`config.mk`:
```
export PLATFORM = ihp-sg13g2
export DESIGN_NAME = dmem_arbiter_flat
export DESIGN_NICKNAME = d
export VERILOG_FILES = /design/src/rtl/dmem_arbiter_if.sv /design/src/rtl/dmem_arbiter.sv /design/src/flat_wrapper.sv
export SDC_FILE = /design/constraint.sdc
export NUM_CORES = 1
export LEC_CHECK = 0
export BUFFER_PORTS_ARGS = -buffer_cell sg13g2_buf_4
export CAP_MARGIN = 20
export CELL_PAD_IN_SITES_DETAIL_PLACEMENT = 0
export CELL_PAD_IN_SITES_GLOBAL_PLACEMENT = 1
export CORE_MARGIN = 20
export CORE_UTILIZATION = 34
export DETAILED_ROUTE_END_ITERATION = 10
export PLACE_DENSITY_LB_ADDON = 0.05
export RECOVER_POWER = 50
export SYNTH_ARGS = -nofsm -noshare
export SYNTH_HDL_FRONTEND = slang
export SYNTH_SLANG_ARGS = --single-unit
```
`constraint.sdc`:
```
create_clock -name clk -period 1.8 [get_ports clk]
set_input_delay 0.18 -clock clk [delete_from_list [all_inputs] [get_ports clk]]
set_output_delay 0.18 -clock clk [all_outputs]
set_load 0.05 [all_outputs]
```
`src/rtl/dmem_arbiter_if.sv`:
```
// Bundle of the two requester ports and the memory-side bus of the data-memory arbiter.
// The slave modport is the arbiter; the master modport is the requesters plus the memory.
interface dmem_arbiter_if #(
  parameter int REGSIZE = 32,
  parameter int ADDRW   = 5
) ();
  logic               req0;
  logic               req1;
  logic               we0;
  logic               we1;
  logic               lock0;
  logic               lock1;
  logic [ADDRW-1:0]   addr0;
  logic [ADDRW-1:0]   addr1;
  logic [REGSIZE-1:0] wdata0;
  logic [REGSIZE-1:0] wdata1;
  logic               gnt0;
  logic               gnt1;
  logic               rvalid0;
  logic               rvalid1;
  logic [REGSIZE-1:0] rdata0;
  logic [REGSIZE-1:0] rdata1;
  logic               mem_read;
  logic               mem_write;
  logic [ADDRW-1:0]   mem_addr;
  logic [REGSIZE-1:0] mem_wdata;
  logic [REGSIZE-1:0] mem_rdata;

  modport slave (
    input  req0, req1, we0, we1, lock0, lock1,
    input  addr0, addr1, wdata0, wdata1,
    input  mem_rdata,
    output gnt0, gnt1, rvalid0, rvalid1, rdata0, rdata1,
    output mem_read, mem_write, mem_addr, mem_wdata
  );

  modport master (
    output req0, req1, we0, we1, lock0, lock1,
    output addr0, addr1, wdata0, wdata1,
    output mem_rdata,
    input  gnt0, gnt1, rvalid0, rvalid1, rdata0, rdata1,
    input  mem_read, mem_write, mem_addr, mem_wdata
  );
endinterface

```
`src/rtl/dmem_arbiter.sv`:
```
// Round-robin arbiter sharing one single-ported data memory between two requesters,
// with a bounded lock so the most recent winner can hold the memory for short bursts.
module dmem_arbiter #(
  parameter int REGSIZE  = 32,
  parameter int ADDRW    = 5,
  parameter int MAX_HOLD = 4
) (
  input  logic           clk,
  input  logic           reset,
  dmem_arbiter_if.slave  bus
);

  localparam int HW = (MAX_HOLD < 1) ? 1 : $clog2(MAX_HOLD + 1);
  localparam logic [HW-1:0] HOLD_LIMIT = HW'(MAX_HOLD);
  localparam logic [HW-1:0] HOLD_ONE   = HW'(1);

  logic [1:0]         w_req;
  logic [1:0]         w_we;
  logic [1:0]         w_lock;
  logic [ADDRW-1:0]   w_addr  [2];
  logic [REGSIZE-1:0] w_wdata [2];
  logic [1:0]         w_gnt;
  logic               w_any;
  logic               w_sel;
  logic [HW-1:0]      w_hold_inc;

  logic               r_last;
  logic [HW-1:0]      r_hold_cnt;

  assign w_req      = {bus.req1, bus.req0};
  assign w_we       = {bus.we1, bus.we0};
  assign w_lock     = {bus.lock1, bus.lock0};
  assign w_addr[0]  = bus.addr0;
  assign w_addr[1]  = bus.addr1;
  assign w_wdata[0] = bus.wdata0;
  assign w_wdata[1] = bus.wdata1;

  // Contention: the last winner keeps the memory only while locked and under its hold budget.
  always_comb begin
    w_gnt = 2'b00;
    if (!reset) begin
      if (w_req[0] && w_req[1]) begin
        if (w_lock[r_last] && (r_hold_cnt < HOLD_LIMIT)) begin
          w_gnt[r_last] = 1'b1;
        end else begin
          w_gnt[~r_last] = 1'b1;
        end
      end else begin
        w_gnt = w_req;
      end
    end
  end

  assign w_any = |w_gnt;
  assign w_sel = w_gnt[1];

  assign bus.gnt0      = w_gnt[0];
  assign bus.gnt1      = w_gnt[1];
  assign bus.mem_write = w_any & w_we[w_sel];
  assign bus.mem_read  = w_any & ~w_we[w_sel];
  assign bus.mem_addr  = w_any ? w_addr[w_sel]  : '0;
  assign bus.mem_wdata = w_any ? w_wdata[w_sel] : '0;

  assign w_hold_inc = (r_hold_cnt == HOLD_LIMIT) ? HOLD_LIMIT : (r_hold_cnt + HOLD_ONE);

  always_ff @(posedge clk or posedge reset) begin
    if (reset) begin
      r_last     <= 1'b1;
      r_hold_cnt <= '0;
    end else if (w_any) begin
      r_last     <= w_sel;
      r_hold_cnt <= (w_sel == r_last) ? w_hold_inc : HOLD_ONE;
    end else begin
      r_hold_cnt <= '0;
    end
  end

  // Per-port read response: one-cycle valid pulse, data held until the next read by that port.
  genvar gi;
  generate
    for (gi = 0; gi < 2; gi++) begin : g_resp
      logic               r_rvalid;
      logic [REGSIZE-1:0] r_rdata;
      logic               w_rd_gnt;

      assign w_rd_gnt = w_gnt[gi] & ~w_we[gi];

      always_ff @(posedge clk or posedge reset) begin
        if (reset) begin
          r_rvalid <= 1'b0;
          r_rdata  <= '0;
        end else begin
          r_rvalid <= w_rd_gnt;
          if (w_rd_gnt) begin
            r_rdata <= bus.mem_rdata;
          end
        end
      end
    end
  endgenerate

  assign bus.rvalid0 = g_resp[0].r_rvalid;
  assign bus.rvalid1 = g_resp[1].r_rvalid;
  assign bus.rdata0  = g_resp[0].r_rdata;
  assign bus.rdata1  = g_resp[1].r_rdata;

endmodule

```
`src/flat_wrapper.sv`:
```
// flat-port wrapper written by rule: the top's interface ports become plain ports
module dmem_arbiter_flat 
#(
  parameter int REGSIZE  = 32,
  parameter int ADDRW    = 5,
  parameter int MAX_HOLD = 4
)
  (clk, reset, bus_req0, bus_req1, bus_we0, bus_we1, bus_lock0, bus_lock1, bus_addr0, bus_addr1, bus_wdata0, bus_wdata1, bus_mem_rdata, bus_gnt0, bus_gnt1, bus_rvalid0, bus_rvalid1, bus_rdata0, bus_rdata1, bus_mem_read, bus_mem_write, bus_mem_addr, bus_mem_wdata);
  dmem_arbiter_if #(.REGSIZE(REGSIZE), .ADDRW(ADDRW)) bus_i ();
  input  logic clk;
  input  logic reset;
  input wire logic [$bits(bus_i.req0)-1:0] bus_req0;
  input wire logic [$bits(bus_i.req1)-1:0] bus_req1;
  input wire logic [$bits(bus_i.we0)-1:0] bus_we0;
  input wire logic [$bits(bus_i.we1)-1:0] bus_we1;
  input wire logic [$bits(bus_i.lock0)-1:0] bus_lock0;
  input wire logic [$bits(bus_i.lock1)-1:0] bus_lock1;
  input wire logic [$bits(bus_i.addr0)-1:0] bus_addr0;
  input wire logic [$bits(bus_i.addr1)-1:0] bus_addr1;
  input wire logic [$bits(bus_i.wdata0)-1:0] bus_wdata0;
  input wire logic [$bits(bus_i.wdata1)-1:0] bus_wdata1;
  input wire logic [$bits(bus_i.mem_rdata)-1:0] bus_mem_rdata;
  output wire logic [$bits(bus_i.gnt0)-1:0] bus_gnt0;
  output wire logic [$bits(bus_i.gnt1)-1:0] bus_gnt1;
  output wire logic [$bits(bus_i.rvalid0)-1:0] bus_rvalid0;
  output wire logic [$bits(bus_i.rvalid1)-1:0] bus_rvalid1;
  output wire logic [$bits(bus_i.rdata0)-1:0] bus_rdata0;
  output wire logic [$bits(bus_i.rdata1)-1:0] bus_rdata1;
  output wire logic [$bits(bus_i.mem_read)-1:0] bus_mem_read;
  output wire logic [$bits(bus_i.mem_write)-1:0] bus_mem_write;
  output wire logic [$bits(bus_i.mem_addr)-1:0] bus_mem_addr;
  output wire logic [$bits(bus_i.mem_wdata)-1:0] bus_mem_wdata;
  assign bus_i.req0 = bus_req0;
  assign bus_i.req1 = bus_req1;
  assign bus_i.we0 = bus_we0;
  assign bus_i.we1 = bus_we1;
  assign bus_i.lock0 = bus_lock0;
  assign bus_i.lock1 = bus_lock1;
  assign bus_i.addr0 = bus_addr0;
  assign bus_i.addr1 = bus_addr1;
  assign bus_i.wdata0 = bus_wdata0;
  assign bus_i.wdata1 = bus_wdata1;
  assign bus_i.mem_rdata = bus_mem_rdata;
  assign bus_gnt0 = bus_i.gnt0;
  assign bus_gnt1 = bus_i.gnt1;
  assign bus_rvalid0 = bus_i.rvalid0;
  assign bus_rvalid1 = bus_i.rvalid1;
  assign bus_rdata0 = bus_i.rdata0;
  assign bus_rdata1 = bus_i.rdata1;
  assign bus_mem_read = bus_i.mem_read;
  assign bus_mem_write = bus_i.mem_write;
  assign bus_mem_addr = bus_i.mem_addr;
  assign bus_mem_wdata = bus_i.mem_wdata;
  dmem_arbiter #(.REGSIZE(REGSIZE), .ADDRW(ADDRW), .MAX_HOLD(MAX_HOLD)) u_core (.clk(clk), .reset(reset), .bus(bus_i));
endmodule
```
`ihp-sg13g2_excerpts/config.mk`:
```
# From ihp-sg13g2/config.mk (excerpt)
# The design's config.mk overrides what is set with ?=.
export DONT_USE_CELLS += \
sg13g2_lgcp_1 \
sg13g2_sighold \
sg13g2_slgcp_1 \
sg13g2_dfrbp_2
export IO_PLACER_V ?= Metal2
export IO_PLACER_H ?= Metal3
export MIN_ROUTING_LAYER    ?= Metal2
export MAX_ROUTING_LAYER    ?= Metal5
```
`ihp-sg13g2_excerpts/tech.lef`:
```
# From ihp-sg13g2/lef/sg13g2_tech.lef (excerpt)
LAYER Metal2
  TYPE ROUTING ;
  DIRECTION VERTICAL ;
  PITCH 0.48 ;
  WIDTH 0.20 ;
END Metal2
LAYER Metal3
  TYPE ROUTING ;
  DIRECTION HORIZONTAL ;
  PITCH 0.42 ;
  WIDTH 0.20 ;
END Metal3
LAYER Metal4
  TYPE ROUTING ;
  DIRECTION VERTICAL ;
  PITCH 0.48 ;
  WIDTH 0.20 ;
END Metal4
LAYER Metal5
  TYPE ROUTING ;
  DIRECTION HORIZONTAL ;
  PITCH 0.42 ;
  WIDTH 0.20 ;
END Metal5
# From ihp-sg13g2/lef/sg13g2_stdcell.lef (excerpt)
SITE CoreSite
  CLASS CORE ;
  SIZE 0.48 BY 3.78 ;
END CoreSite
```
`ihp-sg13g2_excerpts/setRC.tcl`:
```
# From ihp-sg13g2/setRC.tcl (excerpt)
# kohm/um and pF/um, for estimates until the routed wires are extracted.
set_layer_rc -layer Metal2 -resistance 2.53519E-03 -capacitance 1.69121E-04
set_layer_rc -layer Metal3 -resistance 1.54329E-03 -capacitance 1.82832E-04
set_layer_rc -layer Metal4 -resistance 6.31424E-04 -capacitance 1.66454E-04
set_layer_rc -layer Metal5 -resistance 6.84051E-04 -capacitance 8.57431E-05
set_wire_rc -signal -resistance 2.07259E-03 -capacitance 1.73072E-04
set_wire_rc -clock -resistance 2.48603E-03 -capacitance 1.44812E-04
```
`ihp-sg13g2_excerpts/cells.lib`:
```
/* An excerpt, not the whole library; the values are those that the flow read. It holds, for a
   selection of cell families, the type with the most instances after synthesis of the first run. It
   also covers part of the worst setup path after layout of the first run. Some of that path's arcs
   have their delay table, with only the index points near the path's slews and loads. Where several
   tables fit an arc's edges, the slowest sets its delay; tables that set no delay on this path are
   left out. Everything else is left out. */
/* ihp-sg13g2/lib/sg13g2_stdcell_typ_1p20V_25C.lib */
library (sg13g2_stdcell_typ_1p20V_25C) {
  delay_model : table_lookup;
  capacitive_load_unit (1,pf);
  leakage_power_unit : "1pW";
  time_unit : "1ns";
  voltage_unit : "1V";
  nom_temperature : 25;
  nom_voltage : 1.2;
  operating_conditions (sg13g2_stdcell_typ_1p20V_25C) {
    process : 1;
    temperature : 25;
    voltage : 1.2;
  }
  lu_table_template (TIMING_DELAY_7x7ds1) {
    variable_1 : input_net_transition;
    variable_2 : total_output_net_capacitance;
  }
  cell (sg13g2_a221oi_1) {
    area : 14.5152;
    pin (Y) {
      direction : "output";
      function : "!((A1*A2)+(B1*B2)+C1)";
      timing () {
        related_pin : "B1";
        timing_sense : negative_unate;
        timing_type : combinational;
        when : "(A1 * !A2 * B2 * !C1)";
        cell_rise (TIMING_DELAY_7x7ds1) {
          index_1 ("0.0186, 0.0966, 0.174");
          index_2 ("0.001, 0.0234");
          values ( \
            "0.0954356, 0.296232", \
            "0.122105, 0.32595", \
            "0.141586, 0.351917" \
          );
        }
      }
    }
    pin (A1) {
      direction : "input";
      capacitance : 0.00296655;
    }
    pin (A2) {
      direction : "input";
      capacitance : 0.00300247;
    }
    pin (B1) {
      direction : "input";
      capacitance : 0.00292453;
    }
    pin (B2) {
      direction : "input";
      capacitance : 0.00302059;
    }
    pin (C1) {
      direction : "input";
      capacitance : 0.0028559;
    }
  }
  cell (sg13g2_a22oi_1) {
    area : 10.8486;
    cell_leakage_power : 138.865;
    pin (Y) {
      direction : "output";
      function : "!((A1*A2)+(B1*B2))";
    }
    pin (A1) {
      direction : "input";
      capacitance : 0.00310361;
    }
    pin (A2) {
      direction : "input";
      capacitance : 0.00309569;
    }
    pin (B1) {
      direction : "input";
      capacitance : 0.00303787;
    }
    pin (B2) {
      direction : "input";
      capacitance : 0.00301539;
    }
  }
  cell (sg13g2_buf_4) {
    area : 14.5152;
    pin (X) {
      direction : "output";
      function : "A";
      timing () {
        related_pin : "A";
        timing_sense : positive_unate;
        timing_type : combinational;
        cell_rise (TIMING_DELAY_7x7ds1) {
          index_1 ("0.0186, 0.0966");
          index_2 ("0.001, 0.0936, 0.156");
          values ( \
            "0.0708627, 0.146472, 0.190494", \
            "0.112562, 0.189354, 0.233147" \
          );
        }
      }
    }
    pin (A) {
      direction : "input";
      capacitance : 0.00370215;
    }
  }
  cell (sg13g2_dfrbpq_1) {
    area : 48.9888;
    cell_leakage_power : 510.516;
    pin (Q) {
      direction : "output";
      function : "IQ";
    }
    pin (CLK) {
      direction : "input";
      capacitance : 0.00276968;
    }
    pin (D) {
      direction : "input";
      capacitance : 0.00141962;
    }
    pin (RESET_B) {
      direction : "input";
      capacitance : 0.00508666;
    }
    ff (IQ,IQN) {
      clear : "RESET_B'";
      clocked_on : "CLK";
      next_state : "D";
    }
  }
  cell (sg13g2_inv_1) {
    area : 5.4432;
    cell_leakage_power : 63.0032;
    pin (Y) {
      direction : "output";
      function : "!(A)";
      timing () {
        related_pin : "A";
        timing_sense : negative_unate;
        timing_type : combinational;
        cell_rise (TIMING_DELAY_7x7ds1) {
          index_1 ("0.0186, 0.0966");
          index_2 ("0.001, 0.0234");
          values ( \
            "0.0205647, 0.0848969", \
            "0.0398334, 0.127379" \
          );
        }
      }
    }
    pin (A) {
      direction : "input";
      capacitance : 0.00286745;
    }
  }
  cell (sg13g2_mux2_1) {
    area : 18.144;
    cell_leakage_power : 246.339;
    pin (X) {
      direction : "output";
      function : "(!S*A0)+(S*A1)";
    }
    pin (A0) {
      direction : "input";
      capacitance : 0.00278055;
    }
    pin (A1) {
      direction : "input";
      capacitance : 0.00288461;
    }
    pin (S) {
      direction : "input";
      capacitance : 0.00505031;
    }
  }
  cell (sg13g2_nand2b_1) {
    area : 9.072;
    pin (Y) {
      direction : "output";
      function : "!(!A_N*B)";
      timing () {
        related_pin : "A_N";
        timing_sense : positive_unate;
        timing_type : combinational;
        cell_fall (TIMING_DELAY_7x7ds1) {
          index_1 ("0.0966, 0.174, 0.3294");
          index_2 ("0.001, 0.0234, 0.039");
          values ( \
            "0.0948581, 0.191487, 0.25572", \
            "0.11484, 0.211766, 0.276001", \
            "0.142651, 0.240671, 0.305152" \
          );
        }
      }
    }
    pin (A_N) {
      direction : "input";
      capacitance : 0.00224218;
    }
    pin (B) {
      direction : "input";
      capacitance : 0.00302537;
    }
  }
}
```
-- The excerpt's cells in the synthesized netlist of the first run
- instances and area (cell ; count ; total area (um2)):
    dfrbpq_1 ; 70 ; 3429.2
    mux2_1 ; 64 ; 1161.2
    inv_1 ; 42 ; 228.6
    a22oi_1 ; 38 ; 412.2
    nand2b_1 ; 6 ; 54.4
    a221oi_1 ; 2 ; 29.0
    buf_4 ; 2 ; 29.0
    other types (15) ; 39 ; 446.3
    total ; 263 ; 5790.1

-- Slew, load and delay along the final worst setup path of the first run
Extracted parasitics: loads include the wires, and delays are computed at the effective capacitance, not at the whole load.
- kind: flip-flop to output port
- launch clock arrival: 0.3210 ns
- arc by arc (cell ; arc ; edge in and out ; input wire delay (ns) ; input slew (ns) ; load (pF) ; arc delay (ns) ; arrival at the output (ns)):
    dfrbpq_1 ; CLK -> Q ; rise -> fall ; 0.0000 ; 0.0311 ; 0.0313 ; 0.2322 ; 0.5532
    nand2b_1 ; A_N -> Y ; fall -> fall ; 0.0007 ; 0.1015 ; 0.0045 ; 0.1113 ; 0.6652
    a221oi_1 ; B1 -> Y ; fall -> rise ; 0.0000 ; 0.0421 ; 0.0043 ; 0.1333 ; 0.7986
    buf_2 ; A -> X ; rise -> rise ; 0.0000 ; 0.1219 ; 0.0178 ; 0.1276 ; 0.9262
    buf_2 ; A -> X ; rise -> rise ; 0.0002 ; 0.0494 ; 0.0369 ; 0.1256 ; 1.0520
    buf_1 ; A -> X ; rise -> rise ; 0.0010 ; 0.0846 ; 0.0336 ; 0.1723 ; 1.2252
    a22oi_1 ; B1 -> Y ; rise -> fall ; 0.0005 ; 0.1428 ; 0.0050 ; 0.0946 ; 1.3203
    inv_1 ; A -> Y ; fall -> rise ; 0.0000 ; 0.0676 ; 0.0050 ; 0.0469 ; 1.3673
    buf_4 ; A -> X ; rise -> rise ; 0.0000 ; 0.0369 ; 0.0527 ; 0.1225 ; 1.4898
- arrival time: 1.4906 ns
- data required time: 1.6200 ns
- setup slack: 0.1294 ns

==> results of run 1 <==
[cell usage after synthesis (all sizes together)]
library cell	instances
xor2	1
xnor2	1
nor2	2
or2	1
o21ai	1
mux2	64
a22oi	38
nand3b	1
a21o	2
and2	2
dfrbpq	70
a21oi	3
nand2	3
nor2b	5
inv	42
buf	18
a221oi	2
nand2b	7
[area by class of cell]
type / count / area, µm² / area share, %
sequential: 70 / 3430 / 37.7
timing repair buffer: 259 / 3100 / 34.1
multi-input combinational: 133 / 1890 / 20.7
clock buffer: 17 / 392 / 4.31
inverter: 42 / 229 / 2.51
clock inverter: 10 / 54.4 / 0.599
[layer usage]
metal   track usage [%]  vias to the layer above  wire length (µm)
Metal3             13.8                       10              8130
Metal4                0                        0                18
Metal5                0                        -                 0
Metal2             18.8                     1272              8820
Metal1                -                     1493                 -
[metrics by stage]
stage	instances	worst slack, ns	utilization, %	area [µm²]	hold slack, ns
2_1_floorplan	263	0.398	-	5790	0.304
3_3_place_gp	503	0.375	55.6	9020	0.311
3_5_place_dp	503	0.324	55.6	9020	0.312
4_1_cts	530	0.0174	58.3	9470	0.0321
5_1_grt	531	0.0107	56.0	9090	0.0128
6_report	531	0.129	56.0	9090	0.0460
[worst max-delay path: cells and delay by family (launching register included)]
kind                   cells  cell delay [ns]
AO/OA/AOI/OAI              2             0.22
AND/OR/NAND/NOR            1             0.11
buffers and inverters      5             0.60
flip-flops                 1             0.23
[power by group through the flow]
| stage | Sequential (W) | Combinational, W | Clock [W] |
|---|---|---|---|
| 6_report | 0.00267 | 0.00155 | 0.00112 |
| 5_1_grt | 0.00270 | 0.00163 | 0.00121 |
| 4_1_cts | 0.00269 | 0.00175 | 0.00115 |
| 3_5_place_dp | 0.00271 | 0.00175 | 0 |
| 3_3_place_gp | 0.00271 | 0.00174 | 0 |
| 2_1_floorplan | 0.00326 | 0.000425 | 0 |
[path summary, 6_finish.rpt]
check	slack [ns]	cells after the start	to	start
setup / recovery	0.13	8	bus_mem_wdata[6]	u_core.r_hold_cnt[2]
hold / removal	0.05	2	u_core.bus.rdata1[2]	bus_mem_rdata[2]
setup reg to reg	0.45	7	u_core.bus.rdata1[17]	u_core.r_hold_cnt[2]
hold reg to reg	0.31	1	u_core.bus.rdata0[16]	u_core.bus.rdata0[16]
max in group asynchronous	0.98	5	u_core.bus.rdata1[5]	reset
min in group asynchronous	0.37	3	u_core.r_last	reset
[sequential cells by signal, indices dropped and copies added (netlist names)]
register            flops
u_core.r_last           1
u_core.bus.rdata1      32
u_core.bus.rvalid1      1
u_core.bus.rdata0      32
u_core.r_hold_cnt       3
u_core.bus.rvalid0      1
[cells by family (layout without fill, tap and decap cells)]
family	count (synthesis)	in the layout	synth area share [%]
multiplexers	64	64	20.1
AND/OR/NAND/NOR	21	21	3.29
flip-flops	70	70	59.2
AO/OA/AOI/OAI	46	46	8.69
buffers and inverters	60	328	8.24
XOR/XNOR	2	2	0.501
[cells in the final DEF (no fill, tap or decap)]
master / synthesis / final
nand2_1: 3 / 3
xnor2_1: 1 / 1
buf_8: 6 / 16
and2_1: 2 / 2
nand2b_2: 1 / 1
nand3b_1: 1 / 1
nand2b_1: 6 / 6
buf_2: 3 / 11
a21o_1: 2 / 2
xor2_1: 1 / 1
o21ai_1: 1 / 1
mux2_1: 64 / 64
dfrbpq_1: 70 / 70
a21oi_1: 3 / 3
a221oi_1: 2 / 2
buf_4: 2 / 167
nor2_1: 2 / 2
or2_1: 1 / 1
nor2b_1: 5 / 5
inv_1: 42 / 52
a22oi_1: 38 / 38
buf_1: 7 / 82
[repair_timing]
action / CTS / global route
hold buffers: 0 / 0
setup endpoints to repair: 8 / 34
resized for setup: 1 / 6
setup buffers: 0 / 1
pin swaps: 0 / 1
==> results.sh, run 1 <==
export IMPL_syn_avg_cell_area_um2=22.0
export IMPL_cp_arrival_ns=1.49
export IMPL_finalClockSkew_ns=0.00679
export IMPL_cpPeakStageDelay_ns=0.23
export IMPL_layout_drive_gt1_share_pct=36.7
export IMPL_die_height_um=171
export IMPL_drv_fanout=1
export IMPL_tapCellCount=0
export IMPL_root_buffer="buf_4"
export IMPL_avgRoutedWirePerCell_um=32.0
export IMPL_grt_pass1_vias=3154
export IMPL_crit_chain="nand2b_1 > a221oi_1 > buf_2 > buf_2 > buf_1 > a22oi_1 > inv_1 > buf_4"
export IMPL_yosysWarnings=1
export IMPL_clock_power_share_pct=21.0
export IMPL_port_buffers=220
export IMPL_p_sw_w=0.00155
export IMPL_synth_area_leaders="dfrbpq_1 59%, mux2_1 20%, a22oi_1 7.1%, inv_1 3.9%, buf_8 2.4%"
export IMPL_rsz0062_at_grt="false"
export IMPL_core_area_um2=16200
export IMPL_cts_made_buffers=17
export IMPL_synth_area_um2=5790
export IMPL_setup_tns_ns=0
export IMPL_crit_fanout=8
export IMPL_yosysTopAreaCell="dfrbpq_1"
export IMPL_ys_ff_latch=70
export IMPL_setup_violations=0
export IMPL_ant_nets=0
export IMPL_synth_top_area_share_pct=59.2
export IMPL_route_vias_total=2775
export IMPL_globalplace_congestion=0.656
export IMPL_row_count=33
export IMPL_vdd_drop_max_mv=4.27
export IMPL_grt_use_total_pct=8.01
export IMPL_detail_route_first_pass_iterations=4
export IMPL_hpwl_um=14600
export IMPL_tightest_slew_ns=0.258
export IMPL_synth_cell_types=22
export IMPL_seqPwrFrac_pct=49.9
export IMPL_cts_max_path_buffers=2
export IMPL_detail_route_iter0_violations=120
export IMPL_cpMostUsedCell="buf_2"
export IMPL_finalWirelength_um=17000
export IMPL_cts_tree="built"
export IMPL_vias_per_cell=5.23
export IMPL_end_kind="primary output"
export IMPL_fp_dieW_um=171
export IMPL_outcome="finished with violations"
export IMPL_initial_core_util_pct=35.7
export IMPL_route_detailed_drc=0
export IMPL_required_ns=1.62
export IMPL_path_clk_slew_ns=0.04
export IMPL_p_int_w=0.00379
export IMPL_ioPinCount=221
export IMPL_diodes=0
export IMPL_cap_violations=0
export IMPL_fmaxAchievable_mhz=599
export IMPL_layout_min_cycle_time_ns=1.67
export IMPL_worstHoldPathType="in -> reg"
export IMPL_power_w=0.00534
export IMPL_grt_overflow=0
export IMPL_switching_share_pct=29.0
export IMPL_max_slew_margin_pct=89.7
export IMPL_synthCells=263
export IMPL_slew_violations=0
export IMPL_area_delta_synth_final_pct=57.0
export IMPL_start_kind="register"
export IMPL_comb_power_share_pct=29.0
export IMPL_synth_nets=377
export IMPL_grt_max_degree=17
export IMPL_ctsHtreeMaxLevel=4
export IMPL_worstSetupPathType="reg -> out"
export IMPL_fin_nets=637
export IMPL_dieArea_um2=29100
export IMPL_cts_sinks=70
export IMPL_p_per_area_nw_per_um2=588
export IMPL_leakagePower_nw=523
export IMPL_insertion_delay_ns=0.33
export IMPL_crit_path_top_delay_cell="dfrbpq_1"
export IMPL_fill_cells=897
export IMPL_finalHoldViolCount=0
export IMPL_antenna_found_initial=0
export IMPL_finalCritPeriodShare_pct=92.8
export IMPL_ys_seq_area_share_pct=59.2
export IMPL_violations="max-fanout violations"
export IMPL_grt_pass1_wl_um=24700
Note: power is estimated with default switching activity, not from simulation.
==> run 2, diff against run 1 <==
--- a/config.mk
+++ b/config.mk
@@ -6,5 +6,5 @@
 export NUM_CORES = 1
 export LEC_CHECK = 0
-export BUFFER_PORTS_ARGS = -buffer_cell sg13g2_buf_4
+export BUFFER_PORTS_ARGS = -buffer_cell sg13g2_buf_2
 export CAP_MARGIN = 20
 export CELL_PAD_IN_SITES_DETAIL_PLACEMENT = 0
==> constraint.sdc (replaced) <==
create_clock -name clk -period 1.8 [get_ports clk]
set_input_delay 0.18 -clock clk [delete_from_list [all_inputs] [get_ports clk]]
set_output_delay 0.18 -clock clk [all_outputs]
set_load 0.01 [all_outputs]
==> run 2 against run 1 <==
  * The flow still finishes with violations (max-fanout violations)
  * Final cell count is 0.75% higher
  * Critical path depth is the same
  * Worst setup slack gained 0.012 ns
  * Sequential power hardly changed
  * Maximum frequency rose by 0.72%
  * Via count fell by 0.22%
  * Sequential cell count unchanged
  * Non-clock buffer count up 4
  * Design area decreased by 9.4%
  * Count of clock-buffer cells in the layout unchanged
  * Power shrank 14%
  * First-iteration DRC count is 43% lower
  * Critical path type unchanged
==> results.sh, run 2 (synthesis results as in run 1) <==
export IMPL_end_kind="primary output"
export IMPL_p_sw_w=0.000928
export IMPL_layout_min_cycle_time_ns=1.66
export IMPL_clock_power_share_pct=24.3
export IMPL_area_delta_synth_final_pct=42.3
export IMPL_cpPeakStageDelay_ns=0.23
export IMPL_cp_arrival_ns=1.48
export IMPL_vias_per_cell=5.18
export IMPL_grt_pass1_vias=3107
export IMPL_globalplace_congestion=0.649
export IMPL_cts_hold_fix_buffers=0
export IMPL_worstSetupPathType="reg -> out"
export IMPL_slew_violations=0
export IMPL_fp_dieW_um=171
export IMPL_cts_max_path_buffers=2
export IMPL_regArea_um2=3430
export IMPL_ctsHtreeMaxLevel=4
export IMPL_layout_drive_gt1_share_pct=36.8
export IMPL_leakagePower_nw=547
export IMPL_finalHoldViolCount=0
export IMPL_route_detailed_drc=0
export IMPL_detail_route_first_pass_iterations=4
export IMPL_cap_violations=0
export IMPL_violations="max-fanout violations"
export IMPL_cts_tree="built"
export IMPL_drv_fanout=1
export IMPL_final_util_pct=50.8
export IMPL_tightest_slew_ns=0.300
export IMPL_finalCritPeriodShare_pct=92.1
export IMPL_detail_route_iter0_violations=68
export IMPL_finalWirelength_um=16400
export IMPL_grt_use_total_pct=7.58
export IMPL_port_buffers=220
export IMPL_crit_fanout=8
export IMPL_row_count=33
export IMPL_setup_violations=0
export IMPL_grt_pass1_wl_um=23500
export IMPL_instances_no_fill=535
export IMPL_fmaxAchievable_mhz=603
export IMPL_most_common_layout_cells="176 x buf_2, 84 x buf_1, 70 x dfrbpq_1, 64 x mux2_1, 52 x inv_1"
export IMPL_cpLargestDelayFamily="buffers and inverters"
export IMPL_required_ns=1.62
export IMPL_critPathBufInv=5
export IMPL_antenna_found_initial=0
export IMPL_crit_path_top_delay_cell="dfrbpq_1"
export IMPL_diodes=0
export IMPL_avgRoutedWirePerCell_um=30.6
export IMPL_start_kind="register"
export IMPL_die_height_um=171
export IMPL_worstHoldPathType="in -> reg"
export IMPL_cts_sinks=70
export IMPL_comb_power_share_pct=17.7
export IMPL_seqPwrFrac_pct=57.9
export IMPL_initial_core_util_pct=35.7
export IMPL_max_slew_margin_pct=88.0
export IMPL_hpwl_um=13600
export IMPL_grt_overflow=0
export IMPL_tapCellCount=0
export IMPL_crit_chain="nand2b_1 > a221oi_1 > buf_1 > buf_1 > buf_2 > a22oi_1 > inv_1 > buf_2"
export IMPL_ioPinCount=221
export IMPL_insertion_delay_ns=0.33
export IMPL_layout_commonest_cell="buf_2"
export IMPL_cts_made_buffers=17
export IMPL_grt_max_degree=17
export IMPL_p_int_w=0.00368
export IMPL_multi_input_area_um2=1890
export IMPL_path_clk_slew_ns=0.03
export IMPL_fin_nets=641
export IMPL_finalClockSkew_ns=0.00548
export IMPL_p_per_area_nw_per_um2=559
export IMPL_reg2reg_slack_ns=0.33
export IMPL_setup_tns_ns=0
export IMPL_switching_share_pct=20.1
export IMPL_vdd_drop_max_mv=5.43
export IMPL_core_area_um2=16200
export IMPL_outcome="finished with violations"
export IMPL_hold_ws_ns=0.0491
export IMPL_fill_cells=976
export IMPL_placedCellCount=502
export IMPL_route_vias_total=2769
export IMPL_dieArea_um2=29100
export IMPL_ant_nets=0
export IMPL_root_buffer="buf_4"
-- run 2: cell count changes in the layout (fill, tap and decap cells not counted) --
| cell | previous run | this run |
|---|---|---|
| buf_2 | 11 | 176 |
| buf_4 | 167 | 4 |
| buf_1 | 82 | 84 |
-- run 2: final cells by class --
class,count,area share [%]
multi-input cells,133,22.9
inverters,42,2.77
clock inverters,10,0.661
flip-flops and latches,70,41.6
repair buffers,263,27.3
clock buffers,17,4.76
-- run 2: worst paths after layout --
path,start,end,depth (start not counted)
worst max-delay path,u_core.r_hold_cnt[2],bus_mem_wdata[1],8
worst min-delay path,bus_mem_rdata[25],u_core.bus.rdata0[25],2
max in group asynchronous,reset,u_core.bus.rdata0[26],4
min in group asynchronous,reset,u_core.bus.rdata1[2],2
worst max register to register,u_core.r_hold_cnt[2],u_core.bus.rdata1[10],8
worst min register to register,u_core.bus.rdata1[3],u_core.bus.rdata1[3],1
-- run 2: stage by stage --
step                      area, µm²  power [W]  setup WS [ns]
after floorplan                5790    0.00307         0.0883
after global placement         7830    0.00358          0.279
after detailed placement       7830    0.00358          0.243
after CTS                      8300    0.00472         0.0472
after global routing           8240    0.00481       -0.00247
final                          8240    0.00461          0.141
-- run 2: metal layers --
layer | vias to the layer above | wire [µm] | GRT usage, %
Metal5 | - | 5 | 0
Metal3 | 31 | 7650 | 12.7
Metal2 | 1238 | 8550 | 18.2
Metal1 | 1498 | - | -
Metal4 | 2 | 147 | 0.111
-- run 2: repair_timing --
item	4_1_cts	5_1_grt
pin swaps	2	0
endpoints found under the setup margin	20	29
gates resized for setup	0	7
setup buffers	3	3
-- run 2: worst register-to-register path: cells and delay by family, from the launching register on --
family | cells | stage delay, ns
simple gates | 2 | 0.27
mux | 1 | 0.14
flops | 1 | 0.23
buf+inv | 4 | 0.52
compound gates | 1 | 0.20
-- run 2: power groups by stage --
| stage | logic (W) | registers [W] | clock network (W) |
|---|---|---|---|
| final | 0.000816 | 0.00267 | 0.00112 |
| after global routing | 0.000899 | 0.00270 | 0.00121 |
| after CTS | 0.000889 | 0.00268 | 0.00114 |
| after detailed placement | 0.000883 | 0.00270 | 0 |
| after global placement | 0.000882 | 0.00269 | 0 |
| after floorplan | 0.000326 | 0.00275 | 0 |
==> run 3, diff against run 2 <==
SETUP_SLACK_MARGIN = 0.4   (was not set)
==> run 3 against run 2 <==
  * The run still ends with max-fanout violations unresolved
  * Clock skew fell by 0.0019 ns
  * Clock power is essentially flat
  * Sequential power barely moved
  * Via count down 1.7%
  * Combinational power increased by 5.4%
  * Global-route usage about the same
  * First-iteration DRC count rose by 62%
  * Power increased by 0.98%
  * Count of clock-buffer cells in the layout unchanged
  * Utilization rose by 2.2 points
  * Design area grew 4.3%
  * Largest cell class unchanged
==> results.sh, run 3 (synthesis results as in run 1) <==
export IMPL_outcome="finished with violations"
export IMPL_violations="max-fanout violations"
export IMPL_route_detailed_drc=0
export IMPL_tapCellCount=0
export IMPL_max_slew_margin_pct=90.8
export IMPL_grt_pass1_vias=3068
export IMPL_grtUsagemetal2_pct=18.2
export IMPL_crit_fanout=8
export IMPL_antenna_found_initial=0
export IMPL_area_delta_synth_final_pct=48.4
export IMPL_die_height_um=171
export IMPL_detail_route_iter0_violations=110
export IMPL_setup_tns_ns=0
export IMPL_core_area_um2=16200
export IMPL_finalHoldViolCount=0
export IMPL_rsz0062_at_grt="true"
export IMPL_start_kind="register"
export IMPL_fin_nets=653
export IMPL_finalWirelength_um=16400
export IMPL_metal2Wirelength_um=8610
export IMPL_fill_cells=944
export IMPL_slew_violations=0
export IMPL_cts_made_buffers=17
export IMPL_insertion_delay_ns=0.33
export IMPL_most_common_layout_cells="177 x buf_2, 82 x buf_1, 68 x dfrbpq_1, 64 x mux2_1, 52 x inv_1"
export IMPL_ant_nets=0
export IMPL_fmaxAchievable_mhz=652
export IMPL_dr_wl_metal3_um=7680
export IMPL_multi_input_area_um2=1890
export IMPL_avgRoutedWirePerCell_um=30.0
export IMPL_fp_dieW_um=171
export IMPL_cts_max_path_buffers=2
export IMPL_metal4_usage_pct=0
export IMPL_p_per_area_nw_per_um2=541
export IMPL_worstSetupPathType="reg -> out"
export IMPL_layout_min_cycle_time_ns=1.53
export IMPL_regArea_um2=3430
export IMPL_cts_sinks=70
export IMPL_cts_tree="built"
export IMPL_end_kind="primary output"
export IMPL_setup_violations=0
export IMPL_diodes=0
export IMPL_pre_cts_slack_ns=0.350
export IMPL_vias_per_cell=4.98
export IMPL_gr_max_usage_layer="Metal2"
export IMPL_initial_core_util_pct=35.7
export IMPL_grt_overflow=0
export IMPL_path_clk_slew_ns=0.03
export IMPL_finalCritPeriodShare_pct=85.2
export IMPL_dieArea_um2=29100
export IMPL_grt_pass1_wl_um=23400
export IMPL_metal3_usage_pct=12.7
export IMPL_ioPinCount=221
export IMPL_detail_route_first_pass_iterations=4
export IMPL_setup_ws_ns=0.267
export IMPL_tightest_slew_ns=0.231
export IMPL_worst_r2r_startpoint="u_core.r_last"
export IMPL_cap_violations=0
export IMPL_row_count=33
export IMPL_power_w=0.00465
export IMPL_layout_commonest_cell="buf_2"
export IMPL_route_vias_total=2723
export IMPL_hpwl_um=13600
export IMPL_cp_arrival_ns=1.35
export IMPL_vdd_drop_max_mv=5.50
export IMPL_root_buffer="buf_4"
export IMPL_port_buffers=220
export IMPL_hp_start="bus_mem_rdata[25]"
export IMPL_worstHoldPathType="in -> reg"
export IMPL_drv_fanout=1
export IMPL_grt_max_degree=17
export IMPL_leakagePower_nw=538
export IMPL_ctsHtreeMaxLevel=4
export IMPL_finalClockSkew_ns=0.00360
export IMPL_startpoint="u_core.r_hold_cnt[2]"
export IMPL_globalplace_congestion=0.651
export IMPL_routed_wl_metal4_um=96
export IMPL_required_ns=1.62
export IMPL_layout_drive_gt1_share_pct=39.3
export IMPL_grt_use_total_pct=7.59
## run 3: repair_timing
action,CTS,global route
setup endpoints to repair,41,92
hold buffers,0,0
endpoints found under the hold margin,0,0
pin swaps,9,14
setup buffers,17,0
resized for setup,34,16
gates cloned,0,0
## run 3: area by class of cell
type	count	area share, %
clock buffer	17	4.56
clock inverter	10	0.633
inverter	42	2.66
multi-input combinational	133	22.0
sequential	70	39.9
timing repair buffer	275	30.2
## run 3: report_power, final
part / internal [W] / switching, W
registers: 0.00256 / 0.000116
clock network: 0.000685 / 0.000437
logic: 0.000478 / 0.000382
## run 3: per-stage QoR
step	util (%)	instances	instance area, µm²	hold slack (ns)
2_1_floorplan	-	263	5790	0.304
3_3_place_gp	48.3	503	7830	0.308
3_5_place_dp	48.3	503	7830	0.309
4_1_cts	52.8	547	8570	0.0311
5_1_grt	53.0	547	8600	0.0169
6_report	53.0	547	8600	0.0486
## run 3: worst max-delay path, cell delays in order, from the launching register on
cell	delay, ns
dfrbpq_2	0.20
nand2b_1	0.08
a221oi_1	0.19
buf_2	0.17
buf_2	0.10
buf_8	0.08
a22oi_1	0.07
inv_1	0.04
buf_2	0.09
## run 3: final timing paths
| kind | to | slack (ns) | depth (start not counted) |
|---|---|---|---|
| min in group asynchronous | u_core.r_hold_cnt[0] | 0.36 | 3 |
| max | bus_mem_wdata[25] | 0.27 | 8 |
| min reg2reg | u_core.bus.rdata1[16] | 0.31 | 1 |
| max reg2reg | u_core.bus.rdata1[4] | 0.53 | 7 |
| max in group asynchronous | u_core.bus.rdata0[5] | 1.11 | 4 |
| min | u_core.bus.rdata1[25] | 0.05 | 2 |
## run 3: layer usage
metal   up-vias  part of all wire [%]
Metal5        -                     0
Metal4        0                  0.59
Metal3       12                    47
Metal2     1189                    53
Metal1     1522                     -
